[src/rtl/serial_sub_pkg.sv]
// Shared definitions for the bit-serial subtractor: FSM state encoding and default width.
package serial_sub_pkg;

    localparam int unsigned SUB_DEFAULT_WIDTH = 8;

    typedef enum logic [1:0] {
        S_IDLE = 2'd0,
        S_RUN  = 2'd1,
        S_DONE = 2'd2
    } sub_state_e;

endpackage

[src/rtl/full_subtractor.sv]
// Single-bit full subtractor: d = x - y - bin, with borrow-out.
module full_subtractor (
    input  logic x,
    input  logic y,
    input  logic bin,
    output logic d,
    output logic bout
);

    always_comb begin
        d    = x ^ y ^ bin;
        bout = (~x & y) | (~(x ^ y) & bin);
    end

endmodule

[src/rtl/serial_subtractor.sv]
// Bit-serial WIDTH-bit subtractor (DIFF = A - B, LSB first) with start/busy/done handshake.
// Define SERIAL_SUB_OVF_EN to add the registered signed-overflow output OVF.
module serial_subtractor
    import serial_sub_pkg::*;
#(
    parameter int unsigned WIDTH = SUB_DEFAULT_WIDTH
) (
    input  logic             clk,
    input  logic             rst,
    input  logic             start,
    input  logic [WIDTH-1:0] A,
    input  logic [WIDTH-1:0] B,
    output logic             busy,
    output logic             done,
    output logic [WIDTH-1:0] DIFF,
`ifdef SERIAL_SUB_OVF_EN
    output logic             OVF,
`endif
    output logic             BOUT
);

    localparam int unsigned CNT_W = $clog2(WIDTH) + 1;
    localparam logic [CNT_W-1:0] LAST_CNT = CNT_W'(WIDTH - 1);

    sub_state_e       state_q, state_d;
    logic [WIDTH-1:0] a_sh_q, a_sh_d;
    logic [WIDTH-1:0] b_sh_q, b_sh_d;
    logic [WIDTH-1:0] r_sh_q, r_sh_d;
    logic             borrow_q, borrow_d;
    logic [CNT_W-1:0] cnt_q, cnt_d;
    logic [WIDTH-1:0] diff_q, diff_d;
    logic             bout_q, bout_d;
`ifdef SERIAL_SUB_OVF_EN
    logic             a_msb_q, a_msb_d;
    logic             b_msb_q, b_msb_d;
    logic             ovf_q, ovf_d;
`endif

    logic             bit_d;
    logic             bit_bn;
    logic [WIDTH-1:0] r_next;

    full_subtractor u_fs (
        .x   (a_sh_q[0]),
        .y   (b_sh_q[0]),
        .bin (borrow_q),
        .d   (bit_d),
        .bout(bit_bn)
    );

    // Result bit enters at the MSB; after WIDTH shifts bit 0 of the result sits at the LSB.
    assign r_next = WIDTH'({bit_d, r_sh_q} >> 1);

    always_comb begin
        state_d  = state_q;
        a_sh_d   = a_sh_q;
        b_sh_d   = b_sh_q;
        r_sh_d   = r_sh_q;
        borrow_d = borrow_q;
        cnt_d    = cnt_q;
        diff_d   = diff_q;
        bout_d   = bout_q;
`ifdef SERIAL_SUB_OVF_EN
        a_msb_d  = a_msb_q;
        b_msb_d  = b_msb_q;
        ovf_d    = ovf_q;
`endif
        case (state_q)
            S_IDLE: begin
                if (start) begin
                    a_sh_d   = A;
                    b_sh_d   = B;
                    r_sh_d   = '0;
                    borrow_d = 1'b0;
                    cnt_d    = '0;
`ifdef SERIAL_SUB_OVF_EN
                    a_msb_d  = A[WIDTH-1];
                    b_msb_d  = B[WIDTH-1];
`endif
                    state_d  = S_RUN;
                end
            end
            S_RUN: begin
                a_sh_d   = a_sh_q >> 1;
                b_sh_d   = b_sh_q >> 1;
                r_sh_d   = r_next;
                borrow_d = bit_bn;
                cnt_d    = cnt_q + CNT_W'(1);
                if (cnt_q == LAST_CNT) begin
                    diff_d  = r_next;
                    bout_d  = bit_bn;
`ifdef SERIAL_SUB_OVF_EN
                    ovf_d   = (a_msb_q ^ b_msb_q) & (bit_d ^ a_msb_q);
`endif
                    state_d = S_DONE;
                end
            end
            S_DONE: state_d = S_IDLE;
            default: state_d = S_IDLE;
        endcase
    end

    always_ff @(posedge clk or posedge rst) begin
        if (rst) begin
            state_q  <= S_IDLE;
            a_sh_q   <= '0;
            b_sh_q   <= '0;
            r_sh_q   <= '0;
            borrow_q <= 1'b0;
            cnt_q    <= '0;
            diff_q   <= '0;
            bout_q   <= 1'b0;
`ifdef SERIAL_SUB_OVF_EN
            a_msb_q  <= 1'b0;
            b_msb_q  <= 1'b0;
            ovf_q    <= 1'b0;
`endif
        end else begin
            state_q  <= state_d;
            a_sh_q   <= a_sh_d;
            b_sh_q   <= b_sh_d;
            r_sh_q   <= r_sh_d;
            borrow_q <= borrow_d;
            cnt_q    <= cnt_d;
            diff_q   <= diff_d;
            bout_q   <= bout_d;
`ifdef SERIAL_SUB_OVF_EN
            a_msb_q  <= a_msb_d;
            b_msb_q  <= b_msb_d;
            ovf_q    <= ovf_d;
`endif
        end
    end

    assign busy = (state_q == S_RUN);
    assign done = (state_q == S_DONE);
    assign DIFF = diff_q;
    assign BOUT = bout_q;
`ifdef SERIAL_SUB_OVF_EN
    assign OVF  = ovf_q;
`endif

endmodule

[config.mk]
export PLATFORM = asap7
export DESIGN_NAME = serial_subtractor
export DESIGN_NICKNAME = d
export VERILOG_FILES = /design/src/rtl/serial_sub_pkg.sv /design/src/rtl/full_subtractor.sv /design/src/rtl/serial_subtractor.sv
export SDC_FILE = /design/constraint.sdc
export NUM_CORES = 1
export LEC_CHECK = 0
export BUFFER_PORTS_ARGS = -buffer_cell BUFx2_ASAP7_75t_R
export CAP_MARGIN = 15
export CELL_PAD_IN_SITES_DETAIL_PLACEMENT = 0
export CELL_PAD_IN_SITES_GLOBAL_PLACEMENT = 1
export CORE_ASPECT_RATIO = 0.6
export CORE_MARGIN = 2
export CORE_UTILIZATION = 46
export CORNER = WC
export CTS_CLUSTER_SIZE = 8
export DETAILED_ROUTE_END_ITERATION = 10
export PLACE_DENSITY_LB_ADDON = 0.12
export RECOVER_POWER = 25
export SLEW_MARGIN = 0
export SYNTH_ARGS = -nofsm -noshare
export SYNTH_HDL_FRONTEND = slang
export SYNTH_SLANG_ARGS = --single-unit
[constraint.sdc]
# times in ps, capacitances in fF
create_clock -name clk -period 400 [get_ports clk]
set_clock_uncertainty 5 [all_clocks]
set_input_delay 40 -clock clk [delete_from_list [all_inputs] [get_ports clk]]
set_output_delay 40 -clock clk [all_outputs]
set_load 2 [all_outputs]
[Word level (Yosys, flattened, before mapping)]
Cells that the tools add are included.
Storage, ports and cells
  register bits: 40
  output and inout bits: 11
Cells by class
  add/sub/neg operators: 1
  equality and inequality tests: 5
  mux-type cells: 13
  bitwise logic cells: 7
  reductions and logical operators: 5
Operators by type and width (number)
  case mux 8 bit (2 select lines): 3
  2-to-1 mux 8 bit: 3
  case mux 4 bit (2 select lines): 1
  AND reduction 2 bit: 3
  adder 4 x 1 -> 4 bit (second input constant): 1
  == test 4 x 3 -> 1 bit (second input constant): 1
  2-to-1 mux 2 bit: 2
  2-to-1 mux 4 bit: 1
  case mux 2 bit (2 select lines): 1
  bitwise AND 1 bit: 2
  == test 2 x 1 -> 1 bit (second input constant): 1
  == test 2 bit (second input constant): 1
  zero test 2 bit: 1
  inequality test 2 x 1 -> 1 bit (second input constant): 1
  inequality test 2 bit (second input constant): 1
  inverter 1 bit: 2
  case mux 1 bit (2 select lines): 1
  nonzero test 2 bit: 1
  XOR 1 bit: 2
  2-to-1 mux 1 bit: 1
  bitwise OR 1 bit: 1

[Depth between registers and ports, before layout]
Gate-level depths: netlist of the first run.
  depth after elaboration: 5
  mapped depth: 7
  mapped depth without buffers: 5

[Hierarchy]
A second synthesis of the first run with hierarchy kept.
Unflattened totals
  cells, all modules: 186
  area total of the unflattened synthesis: 28.110 µm²
By module, submodules not included
  serial_subtractor: instances 1, cells each 183, area each 27.760 µm²
  full_subtractor: instances 1, cells each 3, area each 0.350 µm²

[Least setup slack after synthesis of the first run]
No wires, ideal clock.
  kind: register to register
  start point: register cnt_q[0]
  end point: register diff_q[1], in the netlist DIFF[1]
  setup time: 37.9 ps
  data arrival time: 337.9 ps
  data required time: 357.1 ps
  slack: 19.2 ps
  stages on the path, launching flop included: 6
  period minus slack after synthesis: 380.8 ps
  cells stage by stage: DFFASRHQNx1 -> OR3x1 -> OR4x2 -> BUFx6f -> AND2x2 -> AOI21x1
On the way
  word-level cells in the longest chain between the ends: 2
RTL lines
  start, declared: RTL line serial_subtractor.sv:30  | logic [CNT_W-1:0] cnt_q, cnt_d;
  start signal, assigned: RTL line serial_subtractor.sv:124  | cnt_q <= cnt_d;
  == test 4 x 3 -> 1 bit: RTL line serial_subtractor.sv:89  | if (cnt_q == LAST_CNT) begin
  AND reduction 2 bit (no source line)
  end signal, assigned: RTL line serial_subtractor.sv:125  | diff_q <= diff_d;
  end, declared: RTL line serial_subtractor.sv:31  | logic [WIDTH-1:0] diff_q, diff_d;
No other way between the ends.
A chain may end at the register's enable or synchronous reset.

[Final worst setup path of the first run]
  start point: register state_q[0]
  end point: output busy
On the way
  word-level cells in the longest chain between the ends: 1
RTL lines
  start, declared: RTL line serial_subtractor.sv:25  | sub_state_e state_q, state_d;
  start signal, assigned: RTL line serial_subtractor.sv:119  | state_q <= state_d;
  == test 2 x 1 -> 1 bit: RTL line serial_subtractor.sv:135  | assign busy = (state_q == S_RUN);
  end, declared: RTL line serial_subtractor.sv:13  | output logic busy,
No other way between the ends.

==> reports/summary.txt, run 1 <==
Status -> finished, violations left
Violated checks -> max-slew violations
Area growth from synthesis to layout -> 22.1%
GRT Residual Overflow -> 0
Initial Util -> 48.9%
Fin crit share -> 95.5%
Post-synthesis xor/xnor area fraction -> 0%
Multi-input logic area -> 9.99 sq um
Req. time, crit path -> 355 ps
Normalized max-slew margin -> -59.9%
CP top delay family -> flip-flops
Pleak -> 0.277 uW
Clk pin slew, worst setup/hold paths -> 55 ps
Initial detailed-routing violation count -> 60
Die H -> 9.98 um
Mapped cell area -> 27.4 sq um
Die width -> 14.0 um
Synth warnings -> 1
WL/cell -> 1.77 um
I/O Pins -> 30
Avg Vias per Cell -> 6.33
Layout cell share with drive strength beyond 1 -> 36.3%
Largest net degree at the start of global routing -> 40
Maximum vdd ir drop -> 6.00 mV
Crit Path Max Fanout -> 17
Via count -> 1906
Final Hold Fails -> 0
Core box area -> 56.0 sq um
Min-delay worst type -> in2reg
CTS tree -> built
DRT M2 WL -> 224 um
M4 wire len -> 61 um
Post-DP Area -> 32.3 sq um
Inst Count DP -> 286
Root Buffer -> BUFx2
Storage cell area -> 14.8 sq um
R2R depth -> 5
Post-Synthesis Cells -> 177
Mapped Avg Cell Area -> 0.155 sq um
Crit path kind -> reg2out
Final-layout fill cell count -> 320
Final worst slack -> 17.9 ps
Cts bufs inserted -> 5
Final slew viol count -> 40
First-pass GRT wire length -> 870 um
Hold Path Depth -> 4
M3 wire length -> 225 um
Fmax -> 2620 MHz
Startpoint Class -> flop
Overall Global Routing Usage -> 4.74%
DRC viols -> 0
Fin area -> 33.5 sq um
Worst-Skew Late Latency -> 79 ps
H-tree depth -> 2
Final worst path period need -> 382 ps
RSZ-0062 raised after global routing -> no
Setup TNS -> 0 ps
Number of buffers added on ports -> 29
Place WS -> 21.6 ps
Antenna-violating nets left -> 0
Layout Nets -> 279
Critical path capture point type -> output pin
Vias in the first global route -> 1724
Post-synthesis sequential area ratio -> 53.9%
WP depth -> 4
Post-synthesis compound-gate area fraction -> 24.7%
CP Cell Sequence -> INVx2 -> NAND2x2 -> INVx3 -> BUFx2
Synth Register Bits -> 39
Critical Path AT -> 337 ps
Buf/Inv on CP -> 3
Worst Tran Pin Value -> 512 ps
Most frequent cells in the layout -> BUFx2, DFFASRHQNx1, TIEHIx1
Cell Rows -> 21
Yosys cell types -> 26
HPWL after DPL -> 397 um
Drt pass-1 iters -> 3
Setup violators final -> 0
Die Area -> 139 sq um
Clock buffer depth -> 2
Final cell count without fillers -> 301
Critical Path Slowest Stage Cell -> DFFASRHQNx1
Sink Count -> 39
Diodes inserted -> 0
Top Metal Used -> M5
Max-Cap Viols -> 0
Adder-Cell Fraction of Synth Area -> 0.745%
Simple-gate area share of the yosys netlist -> 11.0%
RePlAce Congestion -> 0.546
Commonest non-fill, non-tap cell in the layout -> BUFx2
Hold WS -> 2.77 ps
PD cells -> 14200 nW/um^2
CP max stage delay -> 120 ps
Final WL -> 532 um
Main combinational cell family by area after synthesis -> compound AO/OA/AOI/OAI gates
[per-stage QoR]
stage          util, %  power, uW
3_3_place_gp      57.6        427
5_1_grt           59.7        497
6_report          59.7        476
4_1_cts           59.2        476
2_1_floorplan        -        396
3_5_place_dp      57.6        434
[layer usage]
metal	vias to the layer above	global-route usage, %
M5	0	1.90
M2	1048	11.9
M4	19	1.81
M3	130	7.81
M6	0	0
M7	-	0
M1	709	-
[Yosys cell counts]
library cell / instances / area (sq um)
OAI21x1: 3 / 0.350
BUFx6f: 1 / 0.146
OR2x2: 1 / 0.0875
OR2x4: 1 / 0.117
INVx1: 30 / 1.31
NAND2x1: 2 / 0.175
AOI21x1: 21 / 2.45
BUFx3: 5 / 0.437
AO221x2: 1 / 0.160
OA21x2: 6 / 0.612
AND2x2: 9 / 0.787
FAx1: 1 / 0.204
DFFASRHQNx1: 39 / 14.8
AO22x1: 2 / 0.262
BUFx2: 6 / 0.437
AO32x1: 1 / 0.117
OA211x2: 14 / 1.63
INVx2: 2 / 0.117
OR4x2: 1 / 0.117
NAND2x2: 1 / 0.146
AND3x1: 2 / 0.175
INVx3: 2 / 0.146
TIEHIx1: 1 / 0.0437
OAI22x1: 7 / 1.02
OR3x1: 16 / 1.40
AO21x1: 2 / 0.175
[cell families after synthesis]
group | after synthesis
AOI/OAI and AO/OA | 57
buffers and inverters | 46
DFF | 39
and+or+nand+nor | 33
adders and majority gates | 1
other | 1
[report_power, final]
group / internal [uW] / total (uW) / switching (uW)
logic: 126 / 249 / 123
clock network: 12.8 / 40.8 / 28.0
registers: 154 / 186 / 31.7
total: 293 / 476 / 182
[final cells by class]
type	instances	share of cell area, %
inverters	34	4.75
multi-input cells	91	29.8
repair buffers	49	11.0
tie cells	39	5.10
well taps	42	3.66
flip-flops and latches	39	44.2
clock inverters	1	0.218
clock buffers	6	1.31
[path summary, 6_finish.rpt]
check,endpoint,slack (ps),startpoint
setup / recovery,busy,18,state_q[0]
min in group asynchronous,DIFF[6],89,rst
setup reg to reg,state_q[0],19,state_q[1]
max in group asynchronous,cnt_q[0],206,rst
hold / removal,b_sh_q[5],3,B[5]
hold reg to reg,r_sh_q[6],71,r_sh_q[7]
[flip-flops by register name, indices dropped and copies added (netlist names)]
signal	cells
a_sh_q	8
b_sh_q	8
state_q	2
r_sh_q	7
borrow_q	1
DIFF	8
cnt_q	4
BOUT	1
[worst reg2reg max path, stage by stage (launching register included)]
cell,delay (ps)
DFFASRHQNx1,112
BUFx6f,39
BUFx2,33
OA21x2,60
BUFx2,66
AND2x2,42
[what timing repair did]
item | in CTS | in global routing
setup buffers | 2 | 2
resized for setup | 1 | 1
endpoints found under the hold margin | 2 | 2
hold buffers | 2 | 2
endpoints found under the setup margin | 2 | 2
pin swaps | 0 | 0
No activity file was read; power rests on OpenSTA's default activity.
==> run 2: changes to the inputs <==
Settings changed: RECOVER_POWER 25 to 50, TNS_END_PERCENT from default to 10.
==> run 2 against run 1 <==
  * The flow still finishes with violations (max-slew violations)
  * Critical path depth unchanged
  * Final area about the same
  * Final cell count unchanged
  * Worst setup slack worse by 0.71 ps
  * Routed wire length up 0.19%
  * First-iteration DRC count up 5.0%
  * Flip-flop and latch count unchanged
  * Global-route usage about the same
  * Critical endpoint unchanged
  * Largest cell class unchanged
==> reports/summary.txt, run 2 (same netlist as run 1, synthesis figures left out) <==
Status -> finished, violations left (unchanged)
Violated checks -> max-slew violations (unchanged)
Hold WS -> 2.76 ps (was 2.77 ps)
Overall Global Routing Usage -> 4.73% (was 4.74%)
Area growth from synthesis to layout -> 22.1% (about the same)
Setup violators final -> 0 (unchanged)
Place WS -> 21.6 ps (unchanged)
Fin area -> 33.5 sq um (about the same)
Most frequent cells in the layout -> BUFx2, DFFASRHQNx1, TIEHIx1 (unchanged)
Cts bufs inserted -> 5 (unchanged)
Drt pass-1 iters -> 4 (was 3)
Clk pin slew, worst setup/hold paths -> 55 ps (about the same)
Avg Vias per Cell -> 6.38 (was 6.33)
HPWL after DPL -> 397 um (unchanged)
Largest net degree at the start of global routing -> 40 (unchanged)
Fmax -> 2610 MHz (was 2620 MHz)
Diodes inserted -> 0 (unchanged)
Number of buffers added on ports -> 29 (unchanged)
Layout Nets -> 279 (unchanged)
Pleak -> 0.277 uW (about the same)
Final-layout fill cell count -> 320 (unchanged)
Final cell count without fillers -> 301 (unchanged)
Worst Tran Pin Value -> 516 ps (was 512 ps)
Fin crit share -> 95.7% (was 95.5%)
H-tree depth -> 2 (unchanged)
Root Buffer -> BUFx2 (unchanged)
Final worst path period need -> 383 ps (was 382 ps)
PD cells -> 14200 nW/um^2 (about the same)
Crit path kind -> reg2out (unchanged)
Die H -> 9.98 um (unchanged)
Antenna-violating nets left -> 0 (unchanged)
Commonest non-fill, non-tap cell in the layout -> BUFx2 (unchanged)
Startpoint Class -> flop (unchanged)
Maximum vdd ir drop -> 6.00 mV (about the same)
Normalized max-slew margin -> -61.2% (was -59.9%)
Layout cell share with drive strength beyond 1 -> 36.3% (unchanged)
Clock buffer depth -> 2 (unchanged)
Die Area -> 139 sq um (unchanged)
Final Hold Fails -> 0 (unchanged)
First-pass GRT wire length -> 869 um (was 870 um)
Critical path capture point type -> output pin (unchanged)
Sink Count -> 39 (unchanged)
DRC viols -> 0 (unchanged)
Min-delay worst type -> in2reg (unchanged)
Initial Util -> 48.9% (unchanged)
WL/cell -> 1.77 um (about the same)
Via count -> 1919 (was 1906)
Vias in the first global route -> 1723 (was 1724)
Post-DP Area -> 32.3 sq um (unchanged)
Inst Count DP -> 286 (unchanged)
RSZ-0062 raised after global routing -> no (unchanged)
GRT Residual Overflow -> 0 (unchanged)
Initial detailed-routing violation count -> 63 (was 60)
Worst-Skew Late Latency -> 79 ps (about the same)
Setup TNS -> 0 ps (unchanged)
Critical Path AT -> 338 ps (was 337 ps)
Final worst slack -> 17.2 ps (was 17.9 ps)
Final WL -> 533 um (was 532 um)
Crit Path Max Fanout -> 17 (unchanged)
CTS tree -> built (unchanged)
Max-Cap Viols -> 0 (unchanged)
Req. time, crit path -> 355 ps (about the same)
Final slew viol count -> 40 (unchanged)
I/O Pins -> 30 (unchanged)
Die width -> 14.0 um (unchanged)
Core box area -> 56.0 sq um (unchanged)
RePlAce Congestion -> 0.546 (unchanged)
Cell Rows -> 21 (unchanged)
==> run 2: final timing paths <==
check                           start         end  slack (ps)  depth (start not counted)
max in group asynchronous         rst  state_q[1]         204                          2
min reg2reg                 r_sh_q[7]   r_sh_q[6]          72                          1
max                        state_q[0]        busy          17                          4
min in group asynchronous         rst     DIFF[6]          90                          2
max reg2reg                state_q[1]  state_q[0]          21                          4
min                              B[5]   b_sh_q[5]           3                          4
==> run 2: cell type report <==
| type | instances | area (sq um) | area share [%] |
|---|---|---|---|
| clock inverters | 1 | 0.0729 | 0.218 |
| repair buffers | 49 | 3.66 | 10.9 |
| multi-input cells | 91 | 9.99 | 29.8 |
| inverters | 34 | 1.59 | 4.75 |
| well taps | 42 | 1.22 | 3.66 |
| tie cells | 39 | 1.71 | 5.10 |
| flip-flops and latches | 39 | 14.8 | 44.2 |
| clock buffers | 6 | 0.437 | 1.31 |
==> run 2: metal layers <==
layer  up-vias  global-route usage (%)  wire [um]
M7           -                       0          0
M2        1071                    11.9        225
M5           0                    1.90         20
M4          19                    1.81         59
M6           0                       0          0
M3         120                    7.81        227
M1         709                       -          -
==> run 2: report_power, final <==
part	internal (uW)	switching [uW]	leakage (uW)
logic	126	122	0.178
registers	154	32.4	0.0920
clock network	12.8	27.9	0.00672
total	293	183	0.277
==> run 2: metrics by stage <==
| step | util, % | total power [uW] |
|---|---|---|
| after floorplan | - | 396 |
| after global placement | 57.6 | 427 |
| after detailed placement | 57.6 | 434 |
| after CTS | 59.0 | 474 |
| after global routing | 59.7 | 496 |
| final | 59.7 | 476 |
==> run 2: what timing repair did <==
action                                  CTS  global route
hold endpoints to repair                  2             2
resized for setup                         2             2
hold buffers                              2             2
setup buffers                             1             3
endpoints found under the setup margin    2             2
==> run 2: worst max-delay path: stages, from the launching register on <==
cell and delay [ps]:
DFFASRHQNx1 120, INVx2 34, NAND2x2 21, INVx3 36, BUFx2 45
==> run 3: changes to the inputs <==
Settings changed: PLACE_DENSITY_LB_ADDON 0.12 to 0.1, REMOVE_ABC_BUFFERS from default to 1.
==> run 3 against run 2 <==
  * The flow still finishes with violations (max-slew violations)
  * Worst setup slack lost 6.3 ps
  * Critical path depth is the same
  * Utilization grew 0.47 points
  * Die area is the same
  * Via count shrank 3.2%
  * Non-clock buffer count shrank 2
  * Critical path type is now reg2reg
==> reports/summary.txt, run 3 (same netlist as run 1, synthesis figures left out) <==
Worst Tran Pin Value -> 510 ps (was 516 ps)
Initial detailed-routing violation count -> 55 (was 63)
Die Area -> 139 sq um (unchanged)
Clock buffer depth -> 2 (unchanged)
Storage cell area -> 14.8 sq um (unchanged)
CP max stage delay -> 134 ps (was 120 ps)
Multi-input logic area -> 9.99 sq um (unchanged)
Die H -> 9.98 um (unchanged)
H-tree depth -> 2 (unchanged)
Pleak -> 0.288 uW (was 0.277 uW)
Clk pin slew, worst setup/hold paths -> 51 ps (was 55 ps)
Critical Path AT -> 435 ps (was 338 ps)
Fin area -> 33.7 sq um (was 33.5 sq um)
Normalized max-slew margin -> -59.4% (was -61.2%)
CP Cell Sequence -> BUFx2 -> OA21x2 -> BUFx2 -> AND2x2 (was INVx2 -> NAND2x2 -> INVx3 -> BUFx2)
Min-delay worst type -> in2reg (unchanged)
Final WL -> 522 um (was 533 um)
Setup TNS -> 0 ps (unchanged)
Via count -> 1858 (was 1919)
Root Buffer -> BUFx2 (unchanged)
Final-layout fill cell count -> 307 (was 320)
HPWL after DPL -> 397 um (about the same)
PD cells -> 14400 nW/um^2 (was 14200 nW/um^2)
Initial Util -> 48.9% (unchanged)
Core box area -> 56.0 sq um (unchanged)
Antenna-violating nets left -> 0 (unchanged)
Startpoint Class -> flop (unchanged)
Die width -> 14.0 um (unchanged)
I/O Pins -> 30 (unchanged)
Final Hold Fails -> 0 (unchanged)
Inst Count DP -> 285 (was 286)
CTS tree -> built (unchanged)
Status -> finished, violations left (unchanged)
RePlAce Congestion -> 0.574 (was 0.546)
Most frequent cells in the layout -> BUFx2, DFFASRHQNx1, TIEHIx1 (unchanged)
Maximum vdd ir drop -> 6.35 mV (was 6.00 mV)
Avg Vias per Cell -> 6.19 (was 6.38)
Critical path capture point type -> flop (was output pin)
DRC viols -> 0 (unchanged)
Violated checks -> max-slew violations (unchanged)
Crit Path Max Fanout -> 15 (was 17)
Layout cell share with drive strength beyond 1 -> 36.0% (was 36.3%)
Worst-Skew Late Latency -> 77 ps (was 79 ps)
GRT Residual Overflow -> 0 (unchanged)
First-pass GRT wire length -> 840 um (was 869 um)
Largest net degree at the start of global routing -> 40 (unchanged)
Fmax -> 2570 MHz (was 2610 MHz)
Crit path top cell by count -> BUFx2
Final Util -> 60.2% (was 59.7%)
WL/cell -> 1.74 um (was 1.77 um)
Vias in the first global route -> 1749 (was 1723)
Final worst path period need -> 389 ps (was 383 ps)
Number of buffers added on ports -> 29 (unchanged)
Cell Rows -> 21 (unchanged)
Layout Nets -> 277 (was 279)
RSZ-0062 raised after global routing -> no (unchanged)
Post-DP Area -> 32.3 sq um (unchanged)
Diodes inserted -> 0 (unchanged)
Final cell count without fillers -> 300 (was 301)
Fin crit share -> 97.3% (was 95.7%)
Drt pass-1 iters -> 4 (unchanged)
Crit path kind -> reg2reg (was reg2out)
Max-Cap Viols -> 0 (unchanged)
Overall Global Routing Usage -> 4.61% (was 4.73%)
Setup violators final -> 0 (unchanged)
Cts bufs inserted -> 5 (unchanged)
Commonest non-fill, non-tap cell in the layout -> BUFx2 (unchanged)
Req. time, crit path -> 446 ps (was 355 ps)
Final slew viol count -> 40 (unchanged)
Area growth from synthesis to layout -> 23.0% (was 22.1%)
Critical Path Slowest Stage Cell -> DFFASRHQNx1 (unchanged)
Sink Count -> 39 (unchanged)
==> run 3: layer usage <==
metal | wire (um) | vias up | global-route usage (%)
M7 | 0 | - | 0
M6 | 0 | 0 | 0
M5 | 21 | 0 | 1.98
M4 | 48 | 21 | 1.70
M3 | 232 | 107 | 7.85
M2 | 219 | 1024 | 11.2
M1 | - | 706 | -
==> run 3: where the power goes <==
group          switching (uW)  total [uW]  internal, uW  leakage [uW]
sequential               33.3         188           154        0.0920
combinational             121         248           127         0.185
clock                    27.3        49.2          21.9        0.0108
total                     181         485           304         0.288
==> run 3: critical path: cells and delay by family (launching register included) <==
family | cells | cell delay, ps
buffers and inverters | 2 | 120
AOI/OAI and AO/OA | 1 | 60
and+or+nand+nor | 1 | 42
DFF | 1 | 134
==> run 3: repair_timing <==
| item | in CTS | in global routing |
|---|---|---|
| endpoints found under the hold margin | 2 | 2 |
| hold buffers | 3 | 2 |
| resized for setup | 1 | 4 |
| endpoints found under the setup margin | 2 | 2 |
| setup buffers | 2 | 0 |
| gates cloned | 0 | 0 |
| pin swaps | 0 | 0 |
==> run 3: through the flow <==
step / setup slack (ps) / hold slack (ps) / total power (uW)
2_1_floorplan: -57.7 / 44.4 / 380
3_3_place_gp: 29.2 / 69.9 / 429
3_5_place_dp: 21.8 / 70.9 / 434
4_1_cts: 1.67 / 0.428 / 486
5_1_grt: 0.780 / 1.03 / 506
6_report: 10.9 / 5.92 / 485
==> run 3: final cells by class <==
cell class	instances	share of cell area (%)
multi-input combinational	91	29.6
sequential	39	43.8
tie	39	5.06
inverter	34	4.71
tap	42	3.63
timing repair buffer	47	11.0
clock buffer	8	2.12
==> run 3: worst paths after layout <==
| path | from | endpoint | slack (ps) | cells after the start |
|---|---|---|---|---|
| setup / recovery | state_q[1] | state_q[0] | 11 | 4 |
| setup reg to reg | state_q[1] | state_q[0] | 11 | 4 |
| max in group asynchronous | rst | a_sh_q[3] | 204 | 2 |
| hold reg to reg | a_sh_q[6] | a_sh_q[6] | 76 | 1 |
| min in group asynchronous | rst | cnt_q[0] | 92 | 2 |
| hold / removal | B[4] | b_sh_q[4] | 6 | 4 |
